The PDK used here is ASAP7 with modified .lib files: the timing, capacitance and power values were changed, while the .lef, .gds and wire RC files are unchanged. All results below are for the modified .lib, and differ from what the original PDK gives.

File: src/rtl/spart_brg_if.sv
// SPART I/O bus as seen by the baud rate generator, plus its status and tick outputs.
// The processor side is the master; the generator is the slave.
interface spart_brg_if;
   logic       iocs;
   logic       iorw;
   logic [1:0] ioaddr;
   logic [7:0] databus_in;
   logic       brg_en;
   logic       brg_active;
   logic       lo_pending;

   modport master (
      output iocs, iorw, ioaddr, databus_in,
      input  brg_en, brg_active, lo_pending
   );

   modport slave (
      input  iocs, iorw, ioaddr, databus_in,
      output brg_en, brg_active, lo_pending
   );
endinterface

File: src/rtl/spart_brg.sv
// SPART baud rate generator: emits a one-cycle brg_en tick every divisor clocks.
// The divisor is staged low byte first and takes effect on the high-byte write.
module spart_brg #(
   parameter int                   DIV_WIDTH       = 16,
   parameter logic [DIV_WIDTH-1:0] DEFAULT_DIVISOR = DIV_WIDTH'(163)
) (
   input logic         clk,
   input logic         rst,
   spart_brg_if.slave  bus
);

   typedef enum logic {IDLE, RUN} state_t;

   localparam logic [DIV_WIDTH-1:0] ONE  = DIV_WIDTH'(1);
   localparam logic [DIV_WIDTH-1:0] ZERO = '0;

   state_t               state;
   logic [DIV_WIDTH-1:0] div_active;
   logic [DIV_WIDTH-1:0] count;
   logic [7:0]           div_lo_stage;
   logic                 brg_en_q;
   logic                 lo_pending_q;

   logic                 wr;
   logic                 wr_lo;
   logic                 wr_hi;
   logic [DIV_WIDTH-1:0] new_div;

   assign wr      = bus.iocs & ~bus.iorw;
   assign wr_lo   = wr & (bus.ioaddr == 2'b10);
   assign wr_hi   = wr & (bus.ioaddr == 2'b11);
   assign new_div = DIV_WIDTH'({bus.databus_in, div_lo_stage});

   // A commit takes priority over a terminal count, so no tick escapes on the commit edge.
   always_ff @(posedge clk) begin
      if (rst) begin
         div_active   <= DEFAULT_DIVISOR;
         div_lo_stage <= DEFAULT_DIVISOR[7:0];
         count        <= DEFAULT_DIVISOR - ONE;
         brg_en_q     <= 1'b0;
         lo_pending_q <= 1'b0;
         state        <= (DEFAULT_DIVISOR == ZERO) ? IDLE : RUN;
      end else if (wr_hi) begin
         div_active   <= new_div;
         lo_pending_q <= 1'b0;
         brg_en_q     <= 1'b0;
         if (new_div != ZERO) begin
            count <= new_div - ONE;
            state <= RUN;
         end else begin
            state <= IDLE;
         end
      end else begin
         if (wr_lo) begin
            div_lo_stage <= bus.databus_in;
            lo_pending_q <= 1'b1;
         end
         case (state)
            IDLE: begin
               brg_en_q <= 1'b0;
            end
            RUN: begin
               if (count == ZERO) begin
                  brg_en_q <= 1'b1;
                  count    <= div_active - ONE;
               end else begin
                  brg_en_q <= 1'b0;
                  count    <= count - ONE;
               end
            end
            default: begin
               brg_en_q <= 1'b0;
            end
         endcase
      end
   end

   assign bus.brg_en     = brg_en_q;
   assign bus.brg_active = (state == RUN);
   assign bus.lo_pending = lo_pending_q;

endmodule

File: src/flat_wrapper.sv
// flat-port wrapper written by rule: the top's interface ports become plain ports
module spart_brg_flat 
#(
   parameter int                   DIV_WIDTH       = 16,
   parameter logic [DIV_WIDTH-1:0] DEFAULT_DIVISOR = DIV_WIDTH'(163)
)
  (clk, rst, bus_iocs, bus_iorw, bus_ioaddr, bus_databus_in, bus_brg_en, bus_brg_active, bus_lo_pending);
  spart_brg_if bus_i ();
  input logic clk;
  input logic rst;
  input wire logic [$bits(bus_i.iocs)-1:0] bus_iocs;
  input wire logic [$bits(bus_i.iorw)-1:0] bus_iorw;
  input wire logic [$bits(bus_i.ioaddr)-1:0] bus_ioaddr;
  input wire logic [$bits(bus_i.databus_in)-1:0] bus_databus_in;
  output wire logic [$bits(bus_i.brg_en)-1:0] bus_brg_en;
  output wire logic [$bits(bus_i.brg_active)-1:0] bus_brg_active;
  output wire logic [$bits(bus_i.lo_pending)-1:0] bus_lo_pending;
  assign bus_i.iocs = bus_iocs;
  assign bus_i.iorw = bus_iorw;
  assign bus_i.ioaddr = bus_ioaddr;
  assign bus_i.databus_in = bus_databus_in;
  assign bus_brg_en = bus_i.brg_en;
  assign bus_brg_active = bus_i.brg_active;
  assign bus_lo_pending = bus_i.lo_pending;
  spart_brg #(.DIV_WIDTH(DIV_WIDTH), .DEFAULT_DIVISOR(DEFAULT_DIVISOR)) u_core (.clk(clk), .rst(rst), .bus(bus_i));
endmodule
File: config.mk
export PLATFORM = asap7
export DESIGN_NAME = spart_brg_flat
export DESIGN_NICKNAME = d
export VERILOG_FILES = /design/src/rtl/spart_brg_if.sv /design/src/rtl/spart_brg.sv /design/src/flat_wrapper.sv
export SDC_FILE = /design/constraint.sdc
export NUM_CORES = 1
export LEC_CHECK = 0
export ABC_AREA = 0
export BUFFER_PORTS_ARGS = -buffer_cell BUFx3_ASAP7_75t_R
export CELL_PAD_IN_SITES_DETAIL_PLACEMENT = 1
export CELL_PAD_IN_SITES_GLOBAL_PLACEMENT = 2
export CORE_AREA = 1 1 10 12.4
export CORNER = WC
export CTS_BUF_LIST = BUFx4_ASAP7_75t_R
export CTS_CLUSTER_DIAMETER = 30
export DETAILED_ROUTE_END_ITERATION = 6
export DIE_AREA = 0 0 11 13.4
export PLACE_DENSITY_LB_ADDON = 0.1
export SETUP_SLACK_MARGIN = 20.0
export SLEW_MARGIN = 20
export SYNTH_ARGS = -nofsm -noshare
export SYNTH_HDL_FRONTEND = slang
export SYNTH_SLANG_ARGS = --single-unit
export WC_NLDM_LIB_FILES = /design/modified/asap7sc7p5t_AO_RVT_SS_nldm_211120.lib /design/modified/asap7sc7p5t_INVBUF_RVT_SS_nldm_220122.lib /design/modified/asap7sc7p5t_OA_RVT_SS_nldm_211120.lib /design/modified/asap7sc7p5t_SIMPLE_RVT_SS_nldm_211120.lib /design/modified/asap7sc7p5t_SEQ_RVT_SS_nldm_220123.lib
File: constraint.sdc
# times in ps, capacitances in fF
create_clock -name clk -period 714 [get_ports clk]
set_input_delay 142.8 -clock clk [delete_from_list [all_inputs] [get_ports clk]]
set_output_delay 142.8 -clock clk [all_outputs]
set_load 2 [all_outputs]
File: asap7_excerpts/config.mk
# Excerpt of asap7/config.mk
# A value set with ?= is a default, which the design's own settings replace.
export DONT_USE_CELLS          = *x1p*_ASAP7* *xp*_ASAP7*
export DONT_USE_CELLS          += SDF* ICG*
export PLACE_DENSITY ?= 0.60
export MIN_ROUTING_LAYER       ?= M2
export MIN_CLK_ROUTING_LAYER   ?= M4
export MAX_ROUTING_LAYER       ?= M7
File: asap7_excerpts/tech.lef
# Excerpt of asap7/lef/asap7_tech_1x_201209.lef
LAYER M1
  TYPE ROUTING ;
  DIRECTION VERTICAL ;
  PITCH 0.036 ;
  WIDTH 0.018 ;
END M1
LAYER M2
  TYPE ROUTING ;
  DIRECTION HORIZONTAL ;
  WIDTH 0.018 ;
  PITCH 0.045 0.036 ;
END M2
LAYER M3
  TYPE ROUTING ;
  DIRECTION VERTICAL ;
  PITCH 0.036 ;
  WIDTH 0.018 ;
END M3
LAYER M4
  TYPE ROUTING ;
  DIRECTION HORIZONTAL ;
  PITCH 0.048 ;
  WIDTH 0.024 ;
END M4
LAYER M5
  TYPE ROUTING ;
  DIRECTION VERTICAL ;
  PITCH 0.048 ;
  WIDTH 0.024 ;
END M5
LAYER M6
  TYPE ROUTING ;
  DIRECTION HORIZONTAL ;
  PITCH 0.064 ;
  WIDTH 0.032 ;
END M6
LAYER M7
  TYPE ROUTING ;
  DIRECTION VERTICAL ;
  PITCH 0.064 ;
  WIDTH 0.032 ;
  TYPE ROUTING ;
  DIRECTION VERTICAL ;
END M7
# Excerpt of asap7/lef/asap7sc7p5t_28_R_1x_220121a.lef
SITE asap7sc7p5t
  CLASS CORE ;
  SIZE 0.054 BY 0.270 ;
END asap7sc7p5t
File: asap7_excerpts/setRC.tcl
# Excerpt of asap7/setRC.tcl
# kohm/um and fF/um, for estimates until the routed wires are extracted.
set_layer_rc -layer M2 -resistance 4.62311E-02 -capacitance 1.84542E-01
set_layer_rc -layer M3 -resistance 3.63251E-02 -capacitance 1.53955E-01
set_layer_rc -layer M4 -resistance 2.03083E-02 -capacitance 1.89434E-01
set_layer_rc -layer M5 -resistance 1.93005E-02 -capacitance 1.71593E-01
set_layer_rc -layer M6 -resistance 1.18619E-02 -capacitance 1.76146E-01
set_layer_rc -layer M7 -resistance 1.25311E-02 -capacitance 1.47030E-01
set_wire_rc -signal -resistance 3.23151E-02 -capacitance 1.73323E-01
set_wire_rc -clock -resistance 5.13971E-02 -capacitance 1.44549E-01
File: asap7_excerpts/modified/cells.lib
/* modified .lib (not the original values) */
/* An excerpt, not the whole library; the values are the modified ones that the flow read. Cells:
   for some kinds of gate, the type with the most instances after synthesis. Some cells of the worst
   setup path after layout are included. Some of that path's arcs have their delay table, with only
   the index points near the path's slews and loads. Of an arc's conditions, only those that set its
   delay on the path are kept. The other tables are samples, cut to their first index points. Units
   and nominal conditions, the same in each file, are given once. Everything else is left out. */
/* /design/modified/asap7sc7p5t_AO_RVT_SS_nldm_211120.lib (modified) */
library (asap7sc7p5t_AO_RVT_SS_nldm_211120) {
  delay_model : table_lookup;
  capacitive_load_unit (1,ff);
  leakage_power_unit : "1pW";
  time_unit : "1ps";
  voltage_unit : "1V";
  nom_voltage : 0.63;
  lu_table_template (delay_template_7x7_x1) {
    variable_1 : input_net_transition;
    variable_2 : total_output_net_capacitance;
  }
  power_lut_template (power_template_7x7_x1) {
    variable_1 : input_transition_time;
    variable_2 : total_output_net_capacitance;
  }
  cell (AO221x1_ASAP7_75t_R) {
    area : 0.1458;
    pin (Y) {
      direction : output;
      function : "(A1 * A2) + (B1 * B2) + (C)";
      timing () {
        related_pin : "B1";
        timing_sense : positive_unate;
        timing_type : combinational;
        when : "(A1 * !A2 * B2 * !C)";
        cell_rise (delay_template_7x7_x1) {
          index_1 ("20, 40");
          index_2 ("0.72, 1.44, 2.88");
          values ( \
            "37.6422, 43.4482, 53.5801", \
            "44.2503, 50.0428, 60.1502" \
          );
        }
      }
    }
    pin (A1) {
      direction : input;
      capacitance : 0.559558;
    }
    pin (A2) {
      direction : input;
      capacitance : 0.517975;
    }
    pin (B1) {
      direction : input;
      capacitance : 0.61908;
    }
    pin (B2) {
      direction : input;
      capacitance : 0.577358;
    }
    pin (C) {
      direction : input;
      capacitance : 0.573306;
    }
  }
  cell (AO31x2_ASAP7_75t_R) {
    area : 0.23328;
    leakage_power () {
      value : 2126.19;
    }
    pin (Y) {
      direction : output;
      function : "(A1 * A2 * A3) + (B)";
      internal_power () {
        related_pin : "B";
        when : "(!A1 * !A2 * !A3)";
        rise_power (power_template_7x7_x1) {
          index_1 ("5, 10");
          index_2 ("1.44, 2.88, 5.76");
          values ( \
            "0.171313, 0.179916, 0.188393", \
            "0.163427, 0.17233, 0.180358" \
          );
        }
      }
    }
    pin (A1) {
      direction : input;
      capacitance : 1.31181;
    }
    pin (A2) {
      direction : input;
      capacitance : 1.21883;
    }
    pin (A3) {
      direction : input;
      capacitance : 1.20689;
    }
    pin (B) {
      direction : input;
      capacitance : 1.0998;
    }
  }
}
/* /design/modified/asap7sc7p5t_INVBUF_RVT_SS_nldm_220122.lib (modified) */
library (asap7sc7p5t_INVBUF_RVT_SS_nldm_211120) {
  lu_table_template (delay_template_7x7_x1) {
    variable_1 : input_net_transition;
    variable_2 : total_output_net_capacitance;
  }
  cell (BUFx2_ASAP7_75t_R) {
    area : 0.0729;
    leakage_power () {
      value : 1320.13;
    }
    pin (Y) {
      direction : output;
      function : "A";
      timing () {
        related_pin : "A";
        timing_sense : positive_unate;
        timing_type : combinational;
        cell_fall (delay_template_7x7_x1) {
          index_1 ("80, 160");
          index_2 ("1.44, 2.88, 5.76");
          values ( \
            "53.1295, 58.293, 66.7915", \
            "68.2185, 73.9355, 82.8795" \
          );
        }
      }
    }
    pin (A) {
      direction : input;
      capacitance : 0.643255;
    }
  }
  cell (INVx1_ASAP7_75t_R) {
    area : 0.04374;
    leakage_power () {
      value : 367.722;
    }
    pin (Y) {
      direction : output;
      function : "!A";
      timing () {
        related_pin : "A";
        timing_sense : negative_unate;
        timing_type : combinational;
        cell_rise (delay_template_7x7_x1) {
          index_1 ("5, 10");
          index_2 ("0.72, 1.44");
          values ( \
            "10.9296, 16.0856", \
            "12.8761, 18.0676" \
          );
        }
      }
    }
    pin (A) {
      direction : input;
      capacitance : 0.798697;
    }
  }
}
/* /design/modified/asap7sc7p5t_OA_RVT_SS_nldm_211120.lib (modified) */
library (asap7sc7p5t_OA_RVT_SS_nldm_211120) {
  lu_table_template (delay_template_7x7_x1) {
    variable_1 : input_net_transition;
    variable_2 : total_output_net_capacitance;
  }
  cell (OA211x2_ASAP7_75t_R) {
    area : 0.11664;
    leakage_power () {
      value : 1952.91;
    }
    pin (Y) {
      direction : output;
      function : "(A1 * B * C) + (A2 * B * C)";
      timing () {
        related_pin : "A1";
        timing_sense : positive_unate;
        timing_type : combinational;
        cell_rise (delay_template_7x7_x1) {
          index_1 ("5, 10");
          index_2 ("1.44, 2.88, 5.76");
          values ( \
            "51.4541, 60.3274, 75.1807", \
            "53.3411, 62.1927, 77.0639" \
          );
        }
      }
    }
    pin (A1) {
      direction : input;
      capacitance : 0.574698;
    }
    pin (A2) {
      direction : input;
      capacitance : 0.611382;
    }
    pin (B) {
      direction : input;
      capacitance : 0.463476;
    }
    pin (C) {
      direction : input;
      capacitance : 0.476448;
    }
  }
}
/* /design/modified/asap7sc7p5t_SIMPLE_RVT_SS_nldm_211120.lib (modified) */
library (asap7sc7p5t_SIMPLE_RVT_SS_nldm_211120) {
  lu_table_template (delay_template_7x7_x1) {
    variable_1 : input_net_transition;
    variable_2 : total_output_net_capacitance;
  }
  power_lut_template (power_template_7x7_x1) {
    variable_1 : input_transition_time;
    variable_2 : total_output_net_capacitance;
  }
  cell (AND2x2_ASAP7_75t_R) {
    area : 0.08748;
    leakage_power () {
      value : 1535.75;
    }
    pin (Y) {
      direction : output;
      function : "(A * B)";
    }
    pin (A) {
      direction : input;
      capacitance : 0.536995;
    }
    pin (B) {
      direction : input;
      capacitance : 0.588466;
    }
  }
  cell (AND4x1_ASAP7_75t_R) {
    area : 0.10206;
    pin (Y) {
      direction : output;
      function : "(A * B * C * D)";
      timing () {
        related_pin : "C";
        timing_sense : positive_unate;
        timing_type : combinational;
        cell_fall (delay_template_7x7_x1) {
          index_1 ("80, 160, 320");
          index_2 ("0.72, 1.44, 2.88, 5.76");
          values ( \
            "44.0507, 48.4487, 56.1383, 70.6264", \
            "55.7538, 60.613, 68.6468, 83.1844", \
            "69.9554, 75.2143, 83.8773, 98.6205" \
          );
        }
      }
    }
    pin (A) {
      direction : input;
      capacitance : 0.663673;
    }
    pin (B) {
      direction : input;
      capacitance : 0.613129;
    }
    pin (C) {
      direction : input;
      capacitance : 0.608771;
    }
    pin (D) {
      direction : input;
      capacitance : 0.631777;
    }
  }
  cell (NAND2x1_ASAP7_75t_R) {
    area : 0.08748;
    leakage_power () {
      value : 713.93;
    }
    pin (Y) {
      direction : output;
      function : "(!A) + (!B)";
      timing () {
        related_pin : "A";
        timing_sense : negative_unate;
        timing_type : combinational;
        cell_rise (delay_template_7x7_x1) {
          index_1 ("5, 10");
          index_2 ("0.72, 1.44, 2.88");
          values ( \
            "13.1337, 17.2982, 25.4518", \
            "14.5763, 18.7766, 26.964" \
          );
        }
      }
      internal_power () {
        related_pin : "B";
        rise_power (power_template_7x7_x1) {
          index_1 ("5, 10, 20");
          index_2 ("0.72, 1.44");
          values ( \
            "0.243089, 0.250693", \
            "0.233106, 0.242626", \
            "0.225353, 0.230489" \
          );
        }
      }
    }
    pin (A) {
      direction : input;
      capacitance : 0.887903;
    }
    pin (B) {
      direction : input;
      capacitance : 0.887466;
    }
  }
  cell (NOR2x1_ASAP7_75t_R) {
    area : 0.08748;
    leakage_power () {
      value : 852.094;
    }
    pin (Y) {
      direction : output;
      function : "(!A * !B)";
      timing () {
        related_pin : "A";
        timing_sense : negative_unate;
        timing_type : combinational;
        cell_rise (delay_template_7x7_x1) {
          index_1 ("20, 40");
          index_2 ("0.72, 1.44");
          values ( \
            "17.2981, 21.7345", \
            "20.958, 26.234" \
          );
        }
      }
    }
    pin (A) {
      direction : input;
      capacitance : 1.16585;
    }
    pin (B) {
      direction : input;
      capacitance : 1.18501;
    }
  }
  cell (OR3x1_ASAP7_75t_R) {
    area : 0.08748;
    leakage_power () {
      value : 684.992;
    }
    pin (Y) {
      direction : output;
      function : "(A) + (B) + (C)";
    }
    pin (A) {
      direction : input;
      capacitance : 0.554671;
    }
    pin (B) {
      direction : input;
      capacitance : 0.516012;
    }
    pin (C) {
      direction : input;
      capacitance : 0.516538;
    }
  }
  cell (OR4x1_ASAP7_75t_R) {
    area : 0.10206;
    pin (Y) {
      direction : output;
      function : "(A) + (B) + (C) + (D)";
      timing () {
        related_pin : "D";
        timing_sense : positive_unate;
        timing_type : combinational;
        cell_fall (delay_template_7x7_x1) {
          index_1 ("20, 40, 80, 160");
          index_2 ("1.44, 2.88");
          values ( \
            "66.6831, 76.8792", \
            "69.9093, 80.0973", \
            "75.5276, 85.7528", \
            "82.7739, 93.4566" \
          );
        }
      }
    }
    pin (A) {
      direction : input;
      capacitance : 0.559528;
    }
    pin (B) {
      direction : input;
      capacitance : 0.514979;
    }
    pin (C) {
      direction : input;
      capacitance : 0.510912;
    }
    pin (D) {
      direction : input;
      capacitance : 0.530195;
    }
  }
  cell (XNOR2x2_ASAP7_75t_R) {
    area : 0.16038;
    leakage_power () {
      value : 1410.38;
    }
    pin (Y) {
      direction : output;
      function : "(A * B) + (!A * !B)";
      timing () {
        related_pin : "A";
        timing_sense : positive_unate;
        timing_type : combinational;
        when : "B";
        cell_rise (delay_template_7x7_x1) {
          index_1 ("5, 10, 20");
          index_2 ("1.44, 2.88");
          values ( \
            "33.1927, 39.3184", \
            "34.5702, 40.6981", \
            "37.2852, 43.4018" \
          );
        }
      }
    }
    pin (A) {
      direction : input;
      capacitance : 0.902191;
    }
    pin (B) {
      direction : input;
      capacitance : 0.858791;
    }
  }
}
/* /design/modified/asap7sc7p5t_SEQ_RVT_SS_nldm_220123.lib (modified) */
library (asap7sc7p5t_SEQ_RVT_SS_nldm_220123) {
  lu_table_template (delay_template_7x7) {
    variable_1 : input_net_transition;
    variable_2 : total_output_net_capacitance;
  }
  power_lut_template (passive_power_template_7x1) {
    variable_1 : input_transition_time;
  }
  cell (DFFHQNx1_ASAP7_75t_R) {
    area : 0.2916;
    leakage_power () {
      value : 1668.57;
    }
    pin (QN) {
      direction : output;
      function : "IQN";
      timing () {
        related_pin : "CLK";
        timing_sense : non_unate;
        timing_type : rising_edge;
        cell_fall (delay_template_7x7) {
          index_1 ("40, 80");
          index_2 ("2.88, 5.76");
          values ( \
            "143.627, 170.306", \
            "158.502, 185.178" \
          );
        }
      }
    }
    pin (CLK) {
      direction : input;
      capacitance : 0.495768;
      internal_power () {
        when : "(!D * !QN)";
        fall_power (passive_power_template_7x1) {
          index_1 ("5, 10");
          values ( \
            "0.586693, 0.583959" \
          );
        }
      }
    }
    pin (D) {
      direction : input;
      capacitance : 0.582446;
    }
    ff (IQN,IQNN) {
      clocked_on : "CLK";
      next_state : "!D";
    }
  }
}
# results with the modified .lib
Word-level counts from Yosys, hierarchy flattened:

Cells that the tools add are included.

* bitwise operators: 6
* multiplexer cells: 7
* multipliers: 0
* add/sub/neg operators: 3
* $lt $le $gt $ge: 0
* shift operators: 0
* equality and inequality tests: 3
* divide/modulo/power cells: 0
* reduce and logical (&&, ||, !) cells: 6

Operators with widths (number)
* 16-bit 2-to-1 mux: 4
* 16-bit by 1-bit subtractor with 16-bit output, second input constant: 3
* 16-bit zero test: 1
* 16-bit nonzero test: 1
* 2-bit == test, second input constant: 2
* 2-bit AND reduction: 2
* 1-bit bitwise AND: 3
* 1-bit NOT: 3
* 1-bit 2-to-1 mux: 2
* 2-bit inequality test, second input constant: 1
* 1-bit one-hot mux with 2 select lines: 1
* 2-bit nonzero test: 1
* 2-bit OR reduction: 1

* latch bits: 0
* memories kept: 0
* bits in writable memories: 0
* ROM bits: 0
* word-level logic and storage cells: 31
* bits of input ports: 14
* bits in registers: 43

Longest topological paths before layout:

* depth after elaboration: 5
* depth in mapped cells: 10

Worst setup path after synthesis:

OpenSTA, ideal clock, no wires.

* path type: input port to flip-flop
* start point: input port bus_iorw
* end point: register u_core.count[12]
* arrival: 598.0 ps
* buffers on the path: 2
* slack: 74.0 ps
* required time: 672.0 ps
* setup time: 42.0 ps
* stages on the path: 9
* cell sequence: BUFx6f > INVx3 > AND3x4 > BUFx6f > AND2x2 > OA211x2 > AND5x1 > AND5x1 > AO221x1

* word-level cells in the longest chain between the ends: 5
* elaborated cells between the ends (all ways): 7
* classes of those cells: 1 x eq/ne; 1 x mux; 3 x bitwise; 2 x reduce/logical

RTL lines
* from (decl): RTL line flat_wrapper.sv:12 `input wire logic [$bits(bus_i.iorw)-1:0] bus_iorw;`
* 1-bit NOT *: RTL line spart_brg.sv:29 `assign wr = bus.iocs & ~bus.iorw;`
* 1-bit bitwise AND *: RTL line spart_brg.sv:29
* 1-bit bitwise AND *: RTL line spart_brg.sv:31 `assign wr_hi = wr & (bus.ioaddr == 2'b11);`
* 2-bit inequality test (no source line) or 2-bit nonzero test (tied branches)
* 2-bit AND reduction (no source line)
* to (signal assigned): RTL line spart_brg.sv:39 `count <= DEFAULT_DIVISOR - ONE;`
* to (signal assigned): RTL line spart_brg.sv:48 `count <= new_div - ONE;`
* to (signal assigned): RTL line spart_brg.sv:65 `count <= div_active - ONE;`
* to (decl): RTL line spart_brg.sv:19 `logic [DIV_WIDTH-1:0] count;`

Every way passes the cells marked *; elsewhere a longest branch is shown, timed or not.
A chain may end at the register's enable or synchronous reset.

Worst setup path in the final report:

* start point: register u_core.count[4]
* end point: register u_core.count[15]

* word-level cells in the longest chain between the ends: 4
* elaborated cells between the ends (all ways): 5
* classes of those cells: 1 x add/sub; 3 x mux; 1 x reduce/logical

RTL lines
* 16-bit by 1-bit subtractor with 16-bit output or 16-bit zero test (tied branches): RTL line spart_brg.sv:68, spart_brg.sv:63
* 16-bit 2-to-1 mux *: RTL line spart_brg.sv:63 `if (count == ZERO) begin`
* 16-bit 2-to-1 mux *: RTL line spart_brg.sv:58 `case (state)`
* 16-bit 2-to-1 mux *: RTL line spart_brg.sv:43 `end else if (wr_hi) begin`

Every way passes the cells marked *; elsewhere a longest branch is shown, timed or not. The select of a mux whose other input is x is not followed.

Cells and area after synthesis, for the excerpt's cell types:

Cells by type
* DFFHQNx1: number 43, area of all instances 12.539 sq um
* INVx1: number 40, area of all instances 1.750 sq um
* NAND2x1: number 31, area of all instances 2.712 sq um
* AND2x2: number 21, area of all instances 1.837 sq um
* AO31x2: number 17, area of all instances 3.966 sq um
* OA211x2: number 13, area of all instances 1.516 sq um
* AND4x1: number 11, area of all instances 1.123 sq um
* NOR2x1: number 11, area of all instances 0.962 sq um
* BUFx2: number 10, area of all instances 0.729 sq um
* OR3x1: number 7, area of all instances 0.612 sq um
* AO221x1: number 6, area of all instances 0.875 sq um
* OR4x1: number 5, area of all instances 0.510 sq um
* XNOR2x2: number 3, area of all instances 0.481 sq um
* types not in the excerpt (25): number 92, area of all instances 11.270 sq um
* all cells: number 310, area of all instances 40.882 sq um

Cell delays on the worst setup path of the routed design:

Loads are pin plus wire capacitance. Wire resistance can move a delay away from a plain table lookup.

* path type: flip-flop to flip-flop
* launch clock arrival: 89.6 ps

Arcs
* DFFHQNx1: pins CLK -> QN, edges rise -> fall, wire delay to the input 0.0 ps, input transition 41.1 ps, fanout 3, load 3.80 fF, arc delay 152.2 ps, arrival at the output 241.8 ps
* AND4x1: pins C -> Y, edges fall -> fall, wire delay to the input 0.9 ps, input transition 91.7 ps, fanout 2, load 1.62 fF, arc delay 51.2 ps, arrival at the output 293.8 ps
* AND2x2: pins A -> Y, edges fall -> fall, wire delay to the input 0.1 ps, input transition 23.9 ps, fanout 13, load 14.81 fF, arc delay 69.2 ps, arrival at the output 363.1 ps
* AO32x1: pins A1 -> Y, edges fall -> fall, wire delay to the input 3.3 ps, input transition 89.9 ps, fanout 3, load 2.98 fF, arc delay 72.3 ps, arrival at the output 438.7 ps
* OR4x1: pins D -> Y, edges fall -> fall, wire delay to the input 0.3 ps, input transition 41.5 ps, fanout 2, load 1.47 fF, arc delay 70.3 ps, arrival at the output 509.3 ps
* OR5x1: pins A -> Y, edges fall -> fall, wire delay to the input 0.2 ps, input transition 30.7 ps, fanout 8, load 6.69 fF, arc delay 104.8 ps, arrival at the output 614.3 ps
* BUFx2: pins A -> Y, edges fall -> fall, wire delay to the input 1.1 ps, input transition 90.3 ps, fanout 3, load 4.13 fF, arc delay 63.9 ps, arrival at the output 679.3 ps
* NOR2x1: pins A -> Y, edges fall -> rise, wire delay to the input 0.1 ps, input transition 32.4 ps, fanout 1, load 0.67 fF, arc delay 19.2 ps, arrival at the output 698.6 ps
* AO221x1: pins B1 -> Y, edges rise -> rise, wire delay to the input 0.0 ps, input transition 27.2 ps, fanout 1, load 0.62 fF, arc delay 39.3 ps, arrival at the output 737.9 ps

* arrival: 738.0 ps
* required time: 777.2 ps
* slack: 39.2 ps

# results with the modified .lib
==> metrics <==
crit-path max FO 13; Die W around 11 um; final critical-path required period ~670 ps; wire length on M2 395 um; Avg WL per Cell approximately 2.4 um; Fin. Hold Viols 0; DPL Wire Length between 700 and 800 um; TNS Setup 0 ps; FMAX around 1500 MHz; Reg power frac 0.515; vias post-DR about 2,900; Post-CTS Resized 0; row cnt 41; sequential share of the synthesized area 0.3067; critical path endpoint category register; largest net degree at the start of global routing 25; hold path depth 2; syn nets about 320; WHS 94.17 ps; Pre-antenna DRT Iters 4; Initial Util 0.4120; Async SR Flop Fraction 0; area leader, netlist DFFHQNx1; period utilization 0.9450; Comb pwr share 0.251; Clock Skews between 6 and 7 ps; Core ar. roughly 100 um2; critical path arrival 738 ps; Int Power 114.6 uW; clock root buffer BUFx4; Area Growth Syn to Fin 9.987%; Die Area about 150 um2; worst slew pin tran approximately 210 ps; vias per std cell roughly 7.1; Final Power 154.4 uW; final instance area about 45 um2; GRT Total Usage 0.08365; Post-synth top cells 43 x DFFHQNx1, 40 x INVx1, 31 x NAND2x1; R2R Path Start u_core.count[4]$_SDFFE_PP0P_; ys flop type DFFHQNx1; PwrDens between 3000 and 4000 nW/um2; Worst Path Class, Setup register to register; post-synthesis register bit count 43; R2R cell count 8; most frequent cell after synthesis DFFHQNx1; VDD IR-drop max roughly 1.3 mV; DP Area roughly 44 um2; M4 routed wirelength approximately 39 um; total leakage power 354.3 nW; Worst Setup Slack post-DPL roughly 33 ps; first-pass GRT wire length 1496 um; Hold Crit Class input port to register; # DRC 0; WHS Endpoint u_core.div_active[14]$_SDFFE_PP0P_; DR WL M3 522 um; internal reg-to-reg setup slack approximately 39 ps; final net count approximately 350; GPL Wtd Cong around 0.57; PortBufs 16; chip height roughly 13 um; Top Ports 17; max_cap viols 0; outcome complete, no violations; mapped cell area 40.88 um2; Synthesis Warnings 1; Setup Viol. Count Final 0; H-tree depth 2; WP data required a little under 800 ps; Routed WL roughly 1000 um; Post-CTS Setup Inserts 0; Max-slew headroom 0.3347; min-delay src bus_databus_in[6]; RSZ-0062 raised after global routing false; # hold bufs at CTS 0; Syn Inst Count 310; share of cells above drive strength 1 0.3545; Synth area leaders DFFHQNx1 31%, AO31x2 9.7%, NAND2x1 6.6%; worst-skew pair later-pin latency about 91 ps; Antenna Nets Post-Route 0; CTS tree done; Clk pwr share 0.234; vias in the first global route between 2,000 and 3,000; reg2reg end u_core.count[15]$_SDFFE_PP0P_; Net Sw Power 39.43 uW; clk buf depth 2; max-slew violations 0; crit start category register; post-synth cell types 38; smallest setup slack after layout a little under 40 ps; Clock Sinks between 40 and 50; Num CTS Buffers 5; Syn Area/Cell ~0.13 um2; switch share 0.2554; post-synth top area share 0.3067; total grt overflow 0; CTS clk-pin slew, worst paths between 40 and 50 ps; n_diodes 0; starting DRC count in detailed routing between 50 and 60
-- how the worst max path moves through the flow --
stage	start	end	slack (ps)
3_5_place_dp	bus_iocs	u_core.count[15]$_SDFFE_PP0P_	33
2_1_floorplan	bus_iorw	u_core.count[12]$_SDFFE_PP0P_	74
5_1_grt	u_core.count[4]$_SDFFE_PP0P_	u_core.count[15]$_SDFFE_PP0P_	25
3_3_place_gp	bus_iocs	u_core.count[15]$_SDFFE_PP0P_	34
4_1_cts	u_core.count[4]$_SDFFE_PP0P_	u_core.count[15]$_SDFFE_PP0P_	41
6_report	u_core.count[4]$_SDFFE_PP0P_	u_core.count[15]$_SDFFE_PP0P_	39
-- cells by family after synthesis --
family,Yosys count,share of synthesized area
compound gates,94,0.3370
xor+xnor,5,0.01961
simple gates,110,0.2543
buf+inv,58,0.08238
flops,43,0.3067
-- metal layers --
metal  vias to the layer above  GRT usage  share of wire
M1                        1148          -              -
M2                        1657     0.1764           0.40
M3                          98     0.1870           0.53
M4                          18    0.01767          0.040
M5                           0    0.02107          0.018
M6                           0          0              0
M7                           -          0              0
-- worst max-delay path, stage by stage (launching register included) --
cell and delay, ps:
DFFHQNx1 152, AND4x1 51, AND2x2 69, AO32x1 72
OR4x1 70, OR5x1 105, BUFx2 64, NOR2x1 19
AO221x1 39
-- layout by cell type (no fill, tap or decap), types with 3 or more instances in the layout --
cell      netlist  final
DFFHQNx1       43     43
INVx1          40     40
NAND2x1        31     31
AND2x2         21     21
AO31x2         17     17
AO21x1         17     17
BUFx3           2     16
OA211x2        13     13
BUFx2          10     12
AND4x1         11     11
NOR2x1         11     11
AOI211x1        8      8
OR3x1           7      7
AND3x1          6      6
OR2x2           6      6
OA21x2          6      6
AO221x1         6      6
BUFx4           0      6
AND5x1          5      5
AOI21x1         5      5
OR4x1           5      5
OA31x2          4      4
AOI22x1         4      4
OAI22x1         3      3
AO22x1          3      3
OR5x1           3      3
OA22x2          3      3
XNOR2x2         3      3
-- cell type report --
type	instances	area, um2
well taps	82	2.391
repair buffers	30	2.566
flip-flops and latches	43	12.54
multi-input cells	209	24.98
fillers	661	54.27
clock buffers	6	0.6124
inverters	42	1.881
-- state kept, by name (all words and copies together) (netlist names) --
| register | cells |
|---|---|
| u_core.count | 16 |
| u_core.bus.brg_active | 1 |
| u_core.bus.lo_pending | 1 |
| u_core.div_active | 16 |
| u_core.bus.brg_en | 1 |
| u_core.div_lo_stage | 8 |
-- power groups by stage --
stage	clock network, mW	logic, mW	registers [mW]
finish	0.0361	0.0388	0.0795
global route	0.0385	0.0403	0.0797
CTS	0.0366	0.0389	0.0795
detailed placement	0	0.0388	0.0826
global placement	0	0.0386	0.0826
floorplan	0	0.0327	0.0823
-- per-stage QoR --
stage | instances | utilization
floorplan | 310 | -
global placement | 406 | 0.4470
detailed placement | 406 | 0.4470
CTS | 412 | 0.4531
global route | 412 | 0.4531
finish | 412 | 0.4531
(Power assumes the default switching activity.)
